### config.mk
export PLATFORM = asap7
export DESIGN_NAME = div_sequencer_flat
export DESIGN_NICKNAME = d
export VERILOG_FILES = /design/src/rtl/muldiv_pkg.sv /design/src/rtl/div_sequencer_if.sv /design/src/rtl/div_step.sv /design/src/rtl/div_sequencer.sv /design/src/flat_wrapper.sv
export SDC_FILE = /design/constraint.sdc
export NUM_CORES = 1
export LEC_CHECK = 0
export BUFFER_PORTS_ARGS = -buffer_cell BUFx2_ASAP7_75t_R
export CAP_MARGIN = 20
export CORE_MARGIN = 2
export CORE_UTILIZATION = 62
export CORNER = TC
export CTS_CLUSTER_SIZE = 10
export DETAILED_ROUTE_END_ITERATION = 12
export GPL_TIMING_DRIVEN = 0
export PLACE_DENSITY = 0.83
export RECOVER_POWER = 25
export SLEW_MARGIN = 30
export SYNTH_ARGS = -nofsm -noshare
export SYNTH_HDL_FRONTEND = slang
export SYNTH_SLANG_ARGS = --single-unit
### constraint.sdc
# times in ps, capacitances in fF
create_clock -name clk_i -period 540 [get_ports clk_i]
set_clock_uncertainty 20 [all_clocks]
set_input_delay 108 -clock clk_i [delete_from_list [all_inputs] [get_ports clk_i]]
set_output_delay 108 -clock clk_i [all_outputs]
set_load 5 [all_outputs]
### src/rtl/muldiv_pkg.sv
`default_nettype none
// +----------------------------------------------------------------------+
// | muldiv_pkg : shared types and encodings for the RV32M divide group   |
// | Revision   : 1.0                                                     |
// +----------------------------------------------------------------------+
package muldiv_pkg;

    localparam int DIV_WIDTH = 32;

    typedef enum logic [2:0] {
        S_IDLE = 3'd0,
        S_PREP = 3'd1,
        S_ITER = 3'd2,
        S_FIX  = 3'd3,
        S_DONE = 3'd4
    } div_state_t;

    localparam logic [1:0] DIV_OP  = 2'b00;
    localparam logic [1:0] DIVU_OP = 2'b01;
    localparam logic [1:0] REM_OP  = 2'b10;
    localparam logic [1:0] REMU_OP = 2'b11;

    // Special-case results for the default width; the top re-derives them for its own WIDTH.
    localparam logic [DIV_WIDTH-1:0] DIV_MIN_INT  = {1'b1, {(DIV_WIDTH-1){1'b0}}};
    localparam logic [DIV_WIDTH-1:0] DIV_ALL_ONES = {DIV_WIDTH{1'b1}};

endpackage
`default_nettype wire

### src/rtl/div_sequencer_if.sv
`default_nettype none
// +----------------------------------------------------------------------+
// | div_sequencer_if : request/result bundle between core and divider    |
// | Revision         : 1.0                                               |
// +----------------------------------------------------------------------+
interface div_sequencer_if #(
    parameter int WIDTH = 32
);
    logic             start_i;
    logic [2:0]       funct3_i;
    logic [WIDTH-1:0] a_i;
    logic [WIDTH-1:0] b_i;
    logic             flush_i;
    logic             busy_o;
    logic             done_o;
    logic [WIDTH-1:0] result_o;

    modport master (
        output start_i, funct3_i, a_i, b_i, flush_i,
        input  busy_o, done_o, result_o
    );

    modport slave (
        input  start_i, funct3_i, a_i, b_i, flush_i,
        output busy_o, done_o, result_o
    );
endinterface
`default_nettype wire

### src/rtl/div_step.sv
`default_nettype none
// +----------------------------------------------------------------------+
// | div_step : one combinational radix-2 restoring division iteration    |
// | Revision : 1.0                                                       |
// +----------------------------------------------------------------------+
module div_step #(
    parameter int WIDTH = 32
) (
    input  logic [WIDTH:0]   rem,
    input  logic             dvd_msb,
    input  logic [WIDTH-1:0] dvs,
    output logic [WIDTH:0]   rem_next,
    output logic             q_bit
);
    logic [WIDTH:0]   w_shifted;
    logic [WIDTH+1:0] w_trial;
    logic             w_unused_rem_msb;

    // The partial remainder is always below the divisor, so its top bit never carries data.
    assign w_unused_rem_msb = rem[WIDTH];
    assign w_shifted        = {rem[WIDTH-1:0], dvd_msb};
    assign w_trial          = {1'b0, w_shifted} - {2'b00, dvs};
    assign q_bit            = ~w_trial[WIDTH+1];
    assign rem_next         = q_bit ? w_trial[WIDTH:0] : w_shifted;
endmodule
`default_nettype wire

### src/rtl/div_sequencer.sv
`default_nettype none
// +----------------------------------------------------------------------+
// | div_sequencer : multi-cycle DIV/DIVU/REM/REMU sequencer              |
// | Revision      : 1.0                                                  |
// +----------------------------------------------------------------------+
module div_sequencer
    import muldiv_pkg::*;
#(
    parameter int WIDTH = DIV_WIDTH
) (
    input  wire logic        clk_i,
    input  wire logic        rst_i,
    div_sequencer_if.slave   bus
);
    localparam int               CNT_W      = $clog2(WIDTH);
    localparam logic [WIDTH-1:0] c_min_int  = {1'b1, {(WIDTH-1){1'b0}}};
    localparam logic [WIDTH-1:0] c_all_ones = {WIDTH{1'b1}};

    div_state_t       r_state;
    logic [1:0]       r_op;
    logic [WIDTH-1:0] r_a;
    logic [WIDTH-1:0] r_b;
    logic [WIDTH-1:0] r_dvd;
    logic [WIDTH-1:0] r_dvs;
    logic [WIDTH:0]   r_rem;
    logic [WIDTH-1:0] r_quo;
    logic [CNT_W-1:0] r_count;
    logic             r_neg_q;
    logic             r_neg_r;
    logic [WIDTH-1:0] r_result;
    logic             r_busy;
    logic             r_done;

    logic             w_unused_funct3;
    logic             w_div_zero;
    logic             w_overflow;
    logic             w_special;
    logic [WIDTH-1:0] w_special_result;
    logic             w_signed;
    logic [WIDTH-1:0] w_abs_a;
    logic [WIDTH-1:0] w_abs_b;
    logic [WIDTH:0]   w_rem_next;
    logic             w_q_bit;
    logic [WIDTH-1:0] w_quo_fix;
    logic [WIDTH-1:0] w_rem_fix;

    assign w_unused_funct3 = bus.funct3_i[2];

    // Special cases are judged on the raw request operands, before anything is latched.
    assign w_div_zero = (bus.b_i == '0);
    assign w_overflow = ~bus.funct3_i[0] & (bus.a_i == c_min_int) & (bus.b_i == c_all_ones);
    assign w_special  = w_div_zero | w_overflow;
    assign w_special_result = w_div_zero ? (bus.funct3_i[1] ? bus.a_i : c_all_ones)
                                         : (bus.funct3_i[1] ? '0      : c_min_int);

    assign w_signed  = (r_op == DIV_OP) || (r_op == REM_OP);
    assign w_abs_a   = (w_signed && r_a[WIDTH-1]) ? -r_a : r_a;
    assign w_abs_b   = (w_signed && r_b[WIDTH-1]) ? -r_b : r_b;
    assign w_quo_fix = r_neg_q ? -r_quo : r_quo;
    assign w_rem_fix = r_neg_r ? -r_rem[WIDTH-1:0] : r_rem[WIDTH-1:0];

    div_step #(.WIDTH(WIDTH)) u_step (
        .rem      (r_rem),
        .dvd_msb  (r_dvd[WIDTH-1]),
        .dvs      (r_dvs),
        .rem_next (w_rem_next),
        .q_bit    (w_q_bit)
    );

    always_ff @(posedge clk_i) begin
        if (rst_i) begin
            r_state  <= S_IDLE;
            r_op     <= '0;
            r_a      <= '0;
            r_b      <= '0;
            r_dvd    <= '0;
            r_dvs    <= '0;
            r_rem    <= '0;
            r_quo    <= '0;
            r_count  <= '0;
            r_neg_q  <= 1'b0;
            r_neg_r  <= 1'b0;
            r_result <= '0;
            r_busy   <= 1'b0;
            r_done   <= 1'b0;
        end else if (bus.flush_i) begin
            r_state <= S_IDLE;
            r_busy  <= 1'b0;
            r_done  <= 1'b0;
        end else begin
            unique case (r_state)
                S_IDLE, S_DONE: begin
                    r_busy <= 1'b0;
                    r_done <= 1'b0;
                    r_state <= S_IDLE;
                    if (bus.start_i) begin
                        r_op <= bus.funct3_i[1:0];
                        r_a  <= bus.a_i;
                        r_b  <= bus.b_i;
                        if (w_special) begin
                            r_state  <= S_DONE;
                            r_done   <= 1'b1;
                            r_result <= w_special_result;
                        end else begin
                            r_state <= S_PREP;
                            r_busy  <= 1'b1;
                        end
                    end
                end
                S_PREP: begin
                    r_dvd   <= w_abs_a;
                    r_dvs   <= w_abs_b;
                    r_rem   <= '0;
                    r_quo   <= '0;
                    r_count <= '0;
                    r_neg_q <= w_signed & (r_a[WIDTH-1] ^ r_b[WIDTH-1]);
                    r_neg_r <= w_signed & r_a[WIDTH-1];
                    r_state <= S_ITER;
                end
                S_ITER: begin
                    r_rem   <= w_rem_next;
                    r_dvd   <= {r_dvd[WIDTH-2:0], 1'b0};
                    r_quo   <= {r_quo[WIDTH-2:0], w_q_bit};
                    r_count <= r_count + 1'b1;
                    if (r_count == CNT_W'(WIDTH-1)) begin
                        r_state <= S_FIX;
                    end
                end
                S_FIX: begin
                    r_result <= r_op[1] ? w_rem_fix : w_quo_fix;
                    r_state  <= S_DONE;
                    r_busy   <= 1'b0;
                    r_done   <= 1'b1;
                end
                default: begin
                    r_state <= S_IDLE;
                    r_busy  <= 1'b0;
                    r_done  <= 1'b0;
                end
            endcase
        end
    end

    assign bus.busy_o   = r_busy;
    assign bus.done_o   = r_done;
    assign bus.result_o = r_result;
endmodule
`default_nettype wire

### src/flat_wrapper.sv
// flat-port wrapper written by rule: the top's interface ports become plain ports
module div_sequencer_flat import muldiv_pkg::*;
#(
    parameter int WIDTH = DIV_WIDTH
)
  (clk_i, rst_i, bus_start_i, bus_funct3_i, bus_a_i, bus_b_i, bus_flush_i, bus_busy_o, bus_done_o, bus_result_o);
  div_sequencer_if #(.WIDTH(WIDTH)) bus_i ();
  input  wire logic clk_i;
  input  wire logic rst_i;
  input wire logic [$bits(bus_i.start_i)-1:0] bus_start_i;
  input wire logic [$bits(bus_i.funct3_i)-1:0] bus_funct3_i;
  input wire logic [$bits(bus_i.a_i)-1:0] bus_a_i;
  input wire logic [$bits(bus_i.b_i)-1:0] bus_b_i;
  input wire logic [$bits(bus_i.flush_i)-1:0] bus_flush_i;
  output wire logic [$bits(bus_i.busy_o)-1:0] bus_busy_o;
  output wire logic [$bits(bus_i.done_o)-1:0] bus_done_o;
  output wire logic [$bits(bus_i.result_o)-1:0] bus_result_o;
  assign bus_i.start_i = bus_start_i;
  assign bus_i.funct3_i = bus_funct3_i;
  assign bus_i.a_i = bus_a_i;
  assign bus_i.b_i = bus_b_i;
  assign bus_i.flush_i = bus_flush_i;
  assign bus_busy_o = bus_i.busy_o;
  assign bus_done_o = bus_i.done_o;
  assign bus_result_o = bus_i.result_o;
  div_sequencer #(.WIDTH(WIDTH)) u_core (.clk_i(clk_i), .rst_i(rst_i), .bus(bus_i));
endmodule
==> key figures, run 1 <==
Status
  • Outcome: finished clean

Timing
  • Slew of the pin with the lowest slew margin: 95.3 ps
  • Slew headroom: between 70% and 80%
  • Final Max Tran Viols: 0
  • Hold Vio Cnt, Final: 0
  • Final period util: slightly above 90%
  • Unrepaired setup endpoints after global routing: false
  • Post-layout min period: 499 ps
  • Setup tns final: 0 ps
  • Max Freq: 2.00 GHz
  • Setup-failing EPs final: 0

Clocking
  • CTS H-tree depth: 1
  • CTS tree: built
  • CTS Hold Buffers Added: 0
  • CTS resizes: 0
  • CTS max path bufs: 3
  • Later-pin clock latency in the skew report: 109 ps
  • Post-CTS setup buffer count: 0
  • Total CTS buffers: 30
  • Clock root buffer: BUFx4
  • Reg clk slew, reported paths: 15 ps
  • Clk sinks: 238

Global routing
  • GRT Total Usage: approximately an eighth
  • Largest net degree at the start of global routing: 16
  • Vias in the first global route: roughly 16k
  • First-pass GRT wire length: 8950 um
  • Total grt overflow: 0

Yosys
  • Synth Instances: ~1.8k
  • Commonest register cell after synthesis: DFFHQNx1
  • Netlist cell types: 47
  • Synth warn: 1
  • Cell Area, Synth: roughly 230 um2
  • Mapped Nets: 1893
  • Yosys reg bits: 238
  • FFs w/ async S/R, synth: 0%
  • Seq/Total Area, Yosys: 29.6%
  • Syn Area/Cell: 0.129 um2

Setup path
  • Critical path launch point type: flop
  • Setup CP Type: reg -> reg
  • Critical Path Most Common Cell: OA211x2
  • Crit-path slowest cell: DFFHQNx1
  • Crit. End Element: flop
  • Data required, critical path: around 610 ps
  • Critical path peak fanout: 10
  • Critical Path Max Stage Delay: 71 ps
  • Crit-path cells: INVx1 > OA221x2 > OA211x2 > OA31x2 > OA211x2 > AOI211x1 > OAI21x1 > BUFx6f > BUFx4f > NAND3x1 > AO31x2
  • Worst Path Arrival: 569 ps

Routing
  • Initial DRC count: 487
  • Initial DRT Pass Iterations: 4
  • Residual DRC count: 0
  • Routed wire per std cell: 2.85 um
  • Vias/cell: around 8.6
  • Antenna viol nets, final: 0
  • DR vias: roughly 18k
  • Post-Route WL: 6040 um

Place
  • I/O Buffers: 103
  • Placed cell area: approximately 250 um2
  • Detailed placement HPWL: 4780 um
  • Gp weighted congestion: 0.644

Pwr
  • Maximum vdd drop: 2.58 mV
  • Lkg Pwr: 0.259 uW
  • Cell Pwr Density: ~5300 mW/mm2

Cells and area
  • Final Net Count: 2028
  • Share of layout cells above drive strength 1: between 40% and 50%
  • Synth-to-Final Area Change: 8.09%
  • Final instance area: 253 um2
  • Antenna diodes: 0
  • Post-layout util: 68.2%

Die
  • I/O pin total: between 100 and 150
  • Die area: 550 um2
  • Initial core utilization: approximately 63%
  • Core Box Area: 372 um2
  • Die height: between 20 and 25 um
  • Die X: 23.4 um
  • Site Rows: 71

Flow run
  • Max Cap Viol: 0

Worst hold path
  • Hold WC Path Type: in -> reg
worst max-delay path, delay by kind of cell, from the launching register on:
kind	cells	cell delay (ps)
buffers and inverters	3	104
and+or+nand+nor	1	26
AOI/OAI and AO/OA	7	253
DFF	1	71
where the power goes:
part	leakage [uW]	internal, uW	switching, uW
combinational	0.196	162	160
clock	0.0104	270	195
sequential	0.0526	546	19.4
total	0.259	978	374
per-stage QoR:
| stage | setup WS (ps) | hold slack [ps] | instances | total power (uW) |
|---|---|---|---|---|
| after floorplan | 86.8 | 35.7 | 1821 | 846 |
| after global placement | 12.0 | 37.5 | 2066 | 897 |
| after detailed placement | 11.4 | 37.1 | 2066 | 901 |
| after CTS | 48.0 | 11.6 | 2116 | 1350 |
| after global routing | 30.0 | 6.12 | 2116 | 1380 |
| final | 41.1 | 14.1 | 2116 | 1350 |
metal layers:
metal / GRT usage [%] / vias up / wire length (um)
M1: - / 6729 / -
M2: 27.9 / 9765 / 1980
M3: 25.4 / 1445 / 2850
M4: 4.43 / 204 / 933
M5: 3.60 / 8 / 260
M6: 0 / 0 / 11
M7: 0 / - / 0
state kept, by name, indices dropped and copies added, names as in the netlist, 2 cells and up:
register,cells
u_core.r_count,5
u_core.r_b,32
u_core.r_op,2
u_core.bus.result_o,32
u_core.r_a,32
u_core.r_quo,32
u_core.r_state,3
u_core.r_rem,32
u_core.r_dvs,32
u_core.r_dvd,32
Yosys cell counts (all sizes together), types with 17 or more instances:
library cell	instances	area share [%]
AND2	126	4.7
AND3	66	2.5
AND4	26	1.1
AND5	18	1.3
AO21	184	6.9
AO32	42	2.1
AOI211	27	2.0
BUF	139	4.6
DFFHQN	238	30
INV	119	2.2
NAND2	149	5.6
NAND3	17	1.2
NOR2	34	1.3
OA21	38	1.7
OA211	182	9.1
OAI21	34	1.7
OAI22	32	2.0
OR2	46	1.7
OR3	47	1.8
XNOR2	121	8.3
XOR2	51	3.5
layout make-up:
class / count / area, um2
Sequential cell: 238 / 69.4
Fill cell: 1958 / 118
Tap cell: 142 / 4.14
Multi-Input combinational cell: 1325 / 149
Clock buffer: 50 / 7.74
Timing Repair Buffer: 103 / 7.51
Inverter: 119 / 5.26
Buffer: 139 / 10.7
worst paths after layout:
path                                               startpoint                       endpoint  slack [ps]  cells after the start
worst max-delay path             u_core.r_rem[1]$_SDFFE_PP0P_  u_core.r_rem[31]$_SDFFE_PP0P_          41                     11
worst min-delay path                               bus_b_i[4]     u_core.r_b[4]$_SDFFE_PP0P_          14                      2
worst max register to register   u_core.r_rem[1]$_SDFFE_PP0P_  u_core.r_rem[31]$_SDFFE_PP0P_          41                     11
worst min register to register  u_core.r_dvd[21]$_SDFFE_PP0P_  u_core.r_dvd[21]$_SDFFE_PP0P_          38                      1
layout by cell type (no fill, tap or decap), types with 15 or more instances in the layout:
cell type,instances
AO21x1,184
AND3x1,61
OR4x1,16
OR2x2,46
BUFx2,239
AOI21x1,15
BUFx8,27
XOR2x2,51
DFFHQNx1,238
NAND3x1,17
AOI211x1,27
OA21x2,38
OR3x1,47
INVx1,115
OA211x2,182
AND4x1,25
NOR2x1,33
AND2x2,125
OAI21x1,34
NAND2x1,149
AO32x1,42
OAI22x1,32
XNOR2x2,114
kinds of logic (layout without fill, tap and decap cells):
| logic type | after synthesis | in the layout | share of synthesized area, % |
|---|---|---|---|
| xor+xnor | 172 | 172 | 11.8 |
| compound gates | 587 | 587 | 28.6 |
| fa+ha+maj | 15 | 15 | 0.871 |
| buf+inv | 258 | 411 | 6.83 |
| flops | 238 | 238 | 29.6 |
| simple gates | 551 | 551 | 22.3 |
No activity file was read; power rests on OpenSTA's default activity.
==> inputs of run 2 (changes only) <==
- clock period: 540 -> 480 ps (I/O delays scaled with it)
==> key figures, run 2 (same netlist as run 1, synthesis figures left out) <==
Cells and area
  • Most frequent cells in the layout: 286 x BUFx2, 238 x DFFHQNx1, 184 x AO21x1, 182 x OA211x2, 149 x NAND2x1
  • Synth-to-Final Area Change: 9.79%
  • Sequential Area: 69.4 um2 (unchanged)
  • Most common cell after layout, fill and taps aside: BUFx2
  • Antenna diodes: 0 (unchanged)
  • Final instance area: 257 um2 (+1.6%)
  • Fillers: 1916 (-2.1%)
  • Share of layout cells above drive strength 1: 46.8% (+1.5 points)
  • Final Net Count: 2077 (+2.4%)
  • Final std cells w/o fill: 2165 (+2.3%)
  • Multi-input logic area: 149 um2 (+0.23%)
  • Post-layout util: 69.2% (+1.1 points)

Timing
  • Max Freq: 2.14 GHz (+6.8%)
  • Final period util: 97.3% (+4.9 points)
  • Post-layout min period: 467 ps (-31.9 ps)
  • Hold Vio Cnt, Final: 0 (unchanged)
  • Final Max Tran Viols: 0 (unchanged)
  • Setup-failing EPs final: 0 (unchanged)
  • Slew headroom: 69.6% (-0.62 points)
  • Slew of the pin with the lowest slew margin: 97.3 ps (+2.00 ps)
  • Worst setup margin: 13.0 ps (-28.1 ps)
  • Unrepaired setup endpoints after global routing: false

Global routing
  • Vias in the first global route: 16.2k (+0.062%)
  • First-pass GRT wire length: 8950 um (unchanged)
  • GRT Total Usage: 12.6% (about the same)
  • Largest net degree at the start of global routing: 16 (unchanged)
  • Total grt overflow: 0 (unchanged)

Clocking
  • Total CTS buffers: 30 (unchanged)
  • Reg clk slew, reported paths: 17 ps (about the same)
  • Clock root buffer: BUFx4
  • CTS max path bufs: 3 (unchanged)
  • Clk sinks: 238 (unchanged)
  • CTS H-tree depth: 1 (unchanged)
  • Later-pin clock latency in the skew report: 108 ps (about the same)
  • CTS tree: built

Setup path
  • Critical path peak fanout: 10 (unchanged)
  • Data required, critical path: 549 ps (-61 ps)
  • Crit. End Element: flop
  • Worst Path Arrival: 536 ps (-33 ps)
  • Critical path launch point type: flop
  • Setup CP Type: reg -> reg

Die
  • Core Box Area: 372 um2 (unchanged)
  • Die height: 23.4 um (unchanged)
  • I/O pin total: 105 (unchanged)
  • Initial core utilization: 63.1% (unchanged)
  • Die area: 550 um2 (unchanged)
  • Site Rows: 71 (unchanged)
  • Die X: 23.4 um (unchanged)

Routing
  • DR vias: 18.6k (+2.3%)
  • Vias/cell: 8.57 (about the same)
  • Initial DRT Pass Iterations: 5 (+1)
  • Antenna viol nets, final: 0 (unchanged)
  • Residual DRC count: 0 (unchanged)
  • Initial DRC count: 494 (+1.4%)
  • Routed wire per std cell: 2.81 um (-1.5%)
  • Post-Route WL: 6090 um (+0.83%)

Pwr
  • Cell Pwr Density: 5950 mW/mm2 (+11%)
  • Total power: 1530 uW (+13%)
  • Lkg Pwr: 0.263 uW (+1.4%)
  • Maximum vdd drop: 2.89 mV (+12%)

Place
  • Placed insts: 2066 (unchanged)
  • Placed cell area: 246 um2 (unchanged)
  • Dpl ws: -36.6 ps (-48.0 ps)
  • I/O Buffers: 103 (unchanged)
  • Gp weighted congestion: 0.644 (unchanged)
  • Detailed placement HPWL: 4780 um (unchanged)

Status
  • Outcome: finished clean

Flow run
  • Max Cap Viol: 0 (unchanged)

Worst hold path
  • Hold WC Path Type: in -> reg
==> run 2: path summary, 6_finish.rpt <==
check	slack, ps	startpoint	depth (start not counted)	to
setup / recovery	13	u_core.r_rem[2]$_SDFFE_PP0P_	11	u_core.r_rem[10]$_SDFFE_PP0P_
hold / removal	5	bus_a_i[28]	2	u_core.r_a[28]$_SDFFE_PP0P_
setup reg to reg	13	u_core.r_rem[2]$_SDFFE_PP0P_	11	u_core.r_rem[10]$_SDFFE_PP0P_
hold reg to reg	38	u_core.r_dvd[12]$_SDFFE_PP0P_	1	u_core.r_dvd[12]$_SDFFE_PP0P_
==> run 2: power breakdown <==
part	internal (uW)	switching (uW)
clock network	303	219
registers	614	22.1
logic	190	182
==> run 2: area by class of cell <==
cell class	count	share of cell area [%]
Tap cell	142	1.61
Multi-Input combinational cell	1325	57.9
Buffer	139	4.15
Sequential cell	238	27.0
Inverter	119	2.06
Clock buffer	50	3.01
Timing Repair Buffer	152	4.32
==> run 2: worst max-delay path: stages, from the launching register on <==
cell	delay (ps)
DFFHQNx1	73
XNOR2x2	46
OA221x2	25
OA211x2	41
OA31x2	32
OA211x2	36
AOI211x1	33
OAI21x1	23
BUFx6f	29
BUFx4f	33
NAND3x1	22
AO32x1	27
==> run 2: per-layer routing <==
| layer | vias up | track usage (%) | routed length, um |
|---|---|---|---|
| M7 | - | 0 | 0 |
| M6 | 0 | 0 | 9 |
| M5 | 6 | 3.58 | 233 |
| M4 | 212 | 4.41 | 991 |
| M3 | 1564 | 25.5 | 2900 |
| M2 | 9955 | 27.9 | 1950 |
| M1 | 6827 | - | - |
==> run 2: repair_timing <==
action | in CTS | in global routing
setup buffers | 1 | 1
hold endpoints to repair | 2 | 45
pin swaps | 1 | 1
gates resized for setup | 0 | 2
hold buffers | 2 | 45
setup endpoints to repair | 14 | 10
==> run 2: per-stage QoR <==
stage	setup TNS [ps]	hold slack, ps
3_5_place_dp	-874	37.1
3_3_place_gp	-821	37.5
5_1_grt	0	0.0144
4_1_cts	0	0.157
2_1_floorplan	0	35.7
6_report	0	5.12
==> inputs of run 3 (changes only) <==
- PLACE_DENSITY: 0.83 -> default
- PLACE_DENSITY_LB_ADDON: default -> 0.05
==> key figures, run 3 (same netlist as run 1, synthesis figures left out) <==
Pwr
  • Cell Pwr Density: 5860 mW/mm2 (-1.4%)
  • Comb power frac: 24.5% (+0.2 points)
  • Maximum vdd drop: 2.52 mV (-13%)
  • Clk pwr share: 32.9% (-1.2 points)
  • Switching power total: 420 uW (-0.68%)
  • Internal: 1080 uW (-2.8%)
  • Switching Fraction: 28.1% (+0.43 points)
  • Lkg Pwr: 0.261 uW (-0.79%)
  • Flop pwr share: 42.5% (+0.9 points)

Cells and area
  • Final std cells w/o fill: 2149 (-0.74%)
  • Most frequent cells in the layout: 268 x BUFx2, 237 x DFFHQNx1, 184 x AO21x1, 182 x OA211x2, 149 x NAND2x1
  • Final Net Count: 2059 (-0.87%)
  • Most common cell after layout, fill and taps aside: BUFx2
  • Antenna diodes: 0 (unchanged)
  • Share of layout cells above drive strength 1: 46.3% (-0.47 points)
  • Synth-to-Final Area Change: 8.93%

Die
  • Die X: 23.4 um (unchanged)
  • Core Box Area: 372 um2 (unchanged)
  • Site Rows: 71 (unchanged)
  • Initial core utilization: 63.1% (unchanged)
  • Die height: 23.4 um (unchanged)
  • I/O pin total: 105 (unchanged)
  • Die area: 550 um2 (unchanged)

Global routing
  • Vias in the first global route: 16.0k (-1.5%)
  • First-pass GRT wire length: 9000 um (+0.59%)
  • GRT Total Usage: 12.8% (+0.13 points)
  • Total grt overflow: 0 (unchanged)
  • Largest net degree at the start of global routing: 15 (-1)

Timing
  • Final period util: 98.3% (+0.99 points)
  • Slew of the pin with the lowest slew margin: 109 ps (+12.0 ps)
  • Hold Vio Cnt, Final: 0 (unchanged)
  • Setup tns final: 0 ps (unchanged)
  • Final Max Tran Viols: 0 (unchanged)
  • Unrepaired setup endpoints after global routing: false
  • Setup-failing EPs final: 0 (unchanged)
  • Post-layout min period: 472 ps (+4.77 ps)
  • Hold slack: 6.77 ps (+1.65 ps)
  • Max Freq: 2.12 GHz (-1.0%)
  • Slew headroom: 65.8% (-3.7 points)

Clocking
  • Total CTS buffers: 30 (unchanged)
  • Reg clk slew, reported paths: 16 ps (about the same)
  • CTS max path bufs: 3 (unchanged)
  • Clk sinks: 238 (unchanged)
  • Clock root buffer: BUFx4
  • CTS H-tree depth: 1 (unchanged)
  • Later-pin clock latency in the skew report: 106 ps (-3 ps)
  • CTS tree: built

Setup path
  • R2r setup slk: 8 ps (-5 ps)
  • Critical path peak fanout: 10 (unchanged)
  • Crit. End Element: flop
  • Data required, critical path: 548 ps (about the same)
  • Setup CP Type: reg -> reg
  • Worst Path Arrival: 540 ps (+4 ps)
  • Critical path launch point type: flop

Routing
  • Post-Route WL: 6140 um (+0.94%)
  • Vias/cell: 8.54 (-0.35%)
  • Residual DRC count: 0 (unchanged)
  • Routed wire per std cell: 2.86 um (+1.7%)
  • DRT M2 WL: 2150 um (+10%)
  • DR vias: 18.4k (-1.1%)
  • Antenna viol nets, final: 0 (unchanged)
  • Initial DRT Pass Iterations: 4 (-1)
  • M3 wire len: 2860 um (-1.4%)
  • M4 routed WL: 889 um (-10%)
  • Initial DRC count: 445 (-9.9%)

Worst hold path
  • Hold WC Path Type: in -> reg

Place
  • Placed insts: 2066 (unchanged)
  • I/O Buffers: 103 (unchanged)
  • Gp weighted congestion: 0.642 (-0.36%)
  • Detailed placement HPWL: 4820 um (+0.79%)

Flow run
  • Max Cap Viol: 0 (unchanged)

Status
  • Outcome: finished clean
run 3: cell count changes in the layout (fill, tap and decap cells not counted), sizes merged:
| cell | previous run | this run |
|---|---|---|
| BUF | 341 | 325 |
run 3: cell type report:
type,instances,area [um2]
Inverter,119,5.29
Timing Repair Buffer,134,9.78
Sequential cell,238,69.4
Fill cell,2066,116
Tap cell,142,4.14
Multi-Input combinational cell,1325,149
Buffer,139,10.7
Clock buffer,52,7.30
run 3: repair_timing:
item,4_1_cts,5_1_grt
hold buffers,0,30
endpoints found under the hold margin,0,30
setup buffers,1,0
resized for setup,0,3
endpoints found under the setup margin,21,11
pin swaps,1,0
run 3: per-stage QoR:
| step | instance area [um2] | total power [uW] | util [%] | setup WS [ps] |
|---|---|---|---|---|
| 2_1_floorplan | 234 | 952 | - | 38.8 |
| 5_1_grt | 255 | 1530 | 68.7 | 1.10 |
| 3_3_place_gp | 246 | 1010 | 66.2 | -54.3 |
| 4_1_cts | 253 | 1490 | 68.2 | 7.45 |
| 6_report | 255 | 1500 | 68.7 | 8.22 |
| 3_5_place_dp | 246 | 1010 | 66.2 | -53.0 |
run 3: final timing paths:
path                                    to  depth (start not counted)                     startpoint
max reg2reg  u_core.r_rem[12]$_SDFFE_PP0P_                         11   u_core.r_rem[3]$_SDFFE_PP0P_
min            u_core.r_b[25]$_SDFFE_PP0P_                          2                    bus_b_i[25]
min reg2reg  u_core.r_dvd[14]$_SDFFE_PP0P_                          1  u_core.r_dvd[14]$_SDFFE_PP0P_
max          u_core.r_rem[12]$_SDFFE_PP0P_                         11   u_core.r_rem[3]$_SDFFE_PP0P_
run 3: worst max-delay path, stage by stage, from the launching register on:
cell and delay (ps):
DFFHQNx1 75, INVx2 31, OA221x2 39, OA211x2 42, OA31x2 33, OA211x2 36, AOI211x1 35, OAI21x1 25
BUFx6f 29, BUFx4f 33, NAND3x1 22, AO32x1 27
run 3: per-layer routing:
metal | track usage [%] | share of wire, %
M6 | 0 | 0.15
M7 | 0 | 0
M5 | 3.06 | 3.8
M4 | 4.18 | 14
M3 | 25.1 | 47
M2 | 29.8 | 35
run 3: power by group through the flow:
stage | Clock [uW] | Combinational, uW | Sequential (uW)
5_1_grt | 514 | 379 | 637
3_3_place_gp | 0 | 354 | 655
2_1_floorplan | 0 | 300 | 652
3_5_place_dp | 0 | 357 | 655
4_1_cts | 492 | 360 | 637
6_report | 493 | 367 | 637
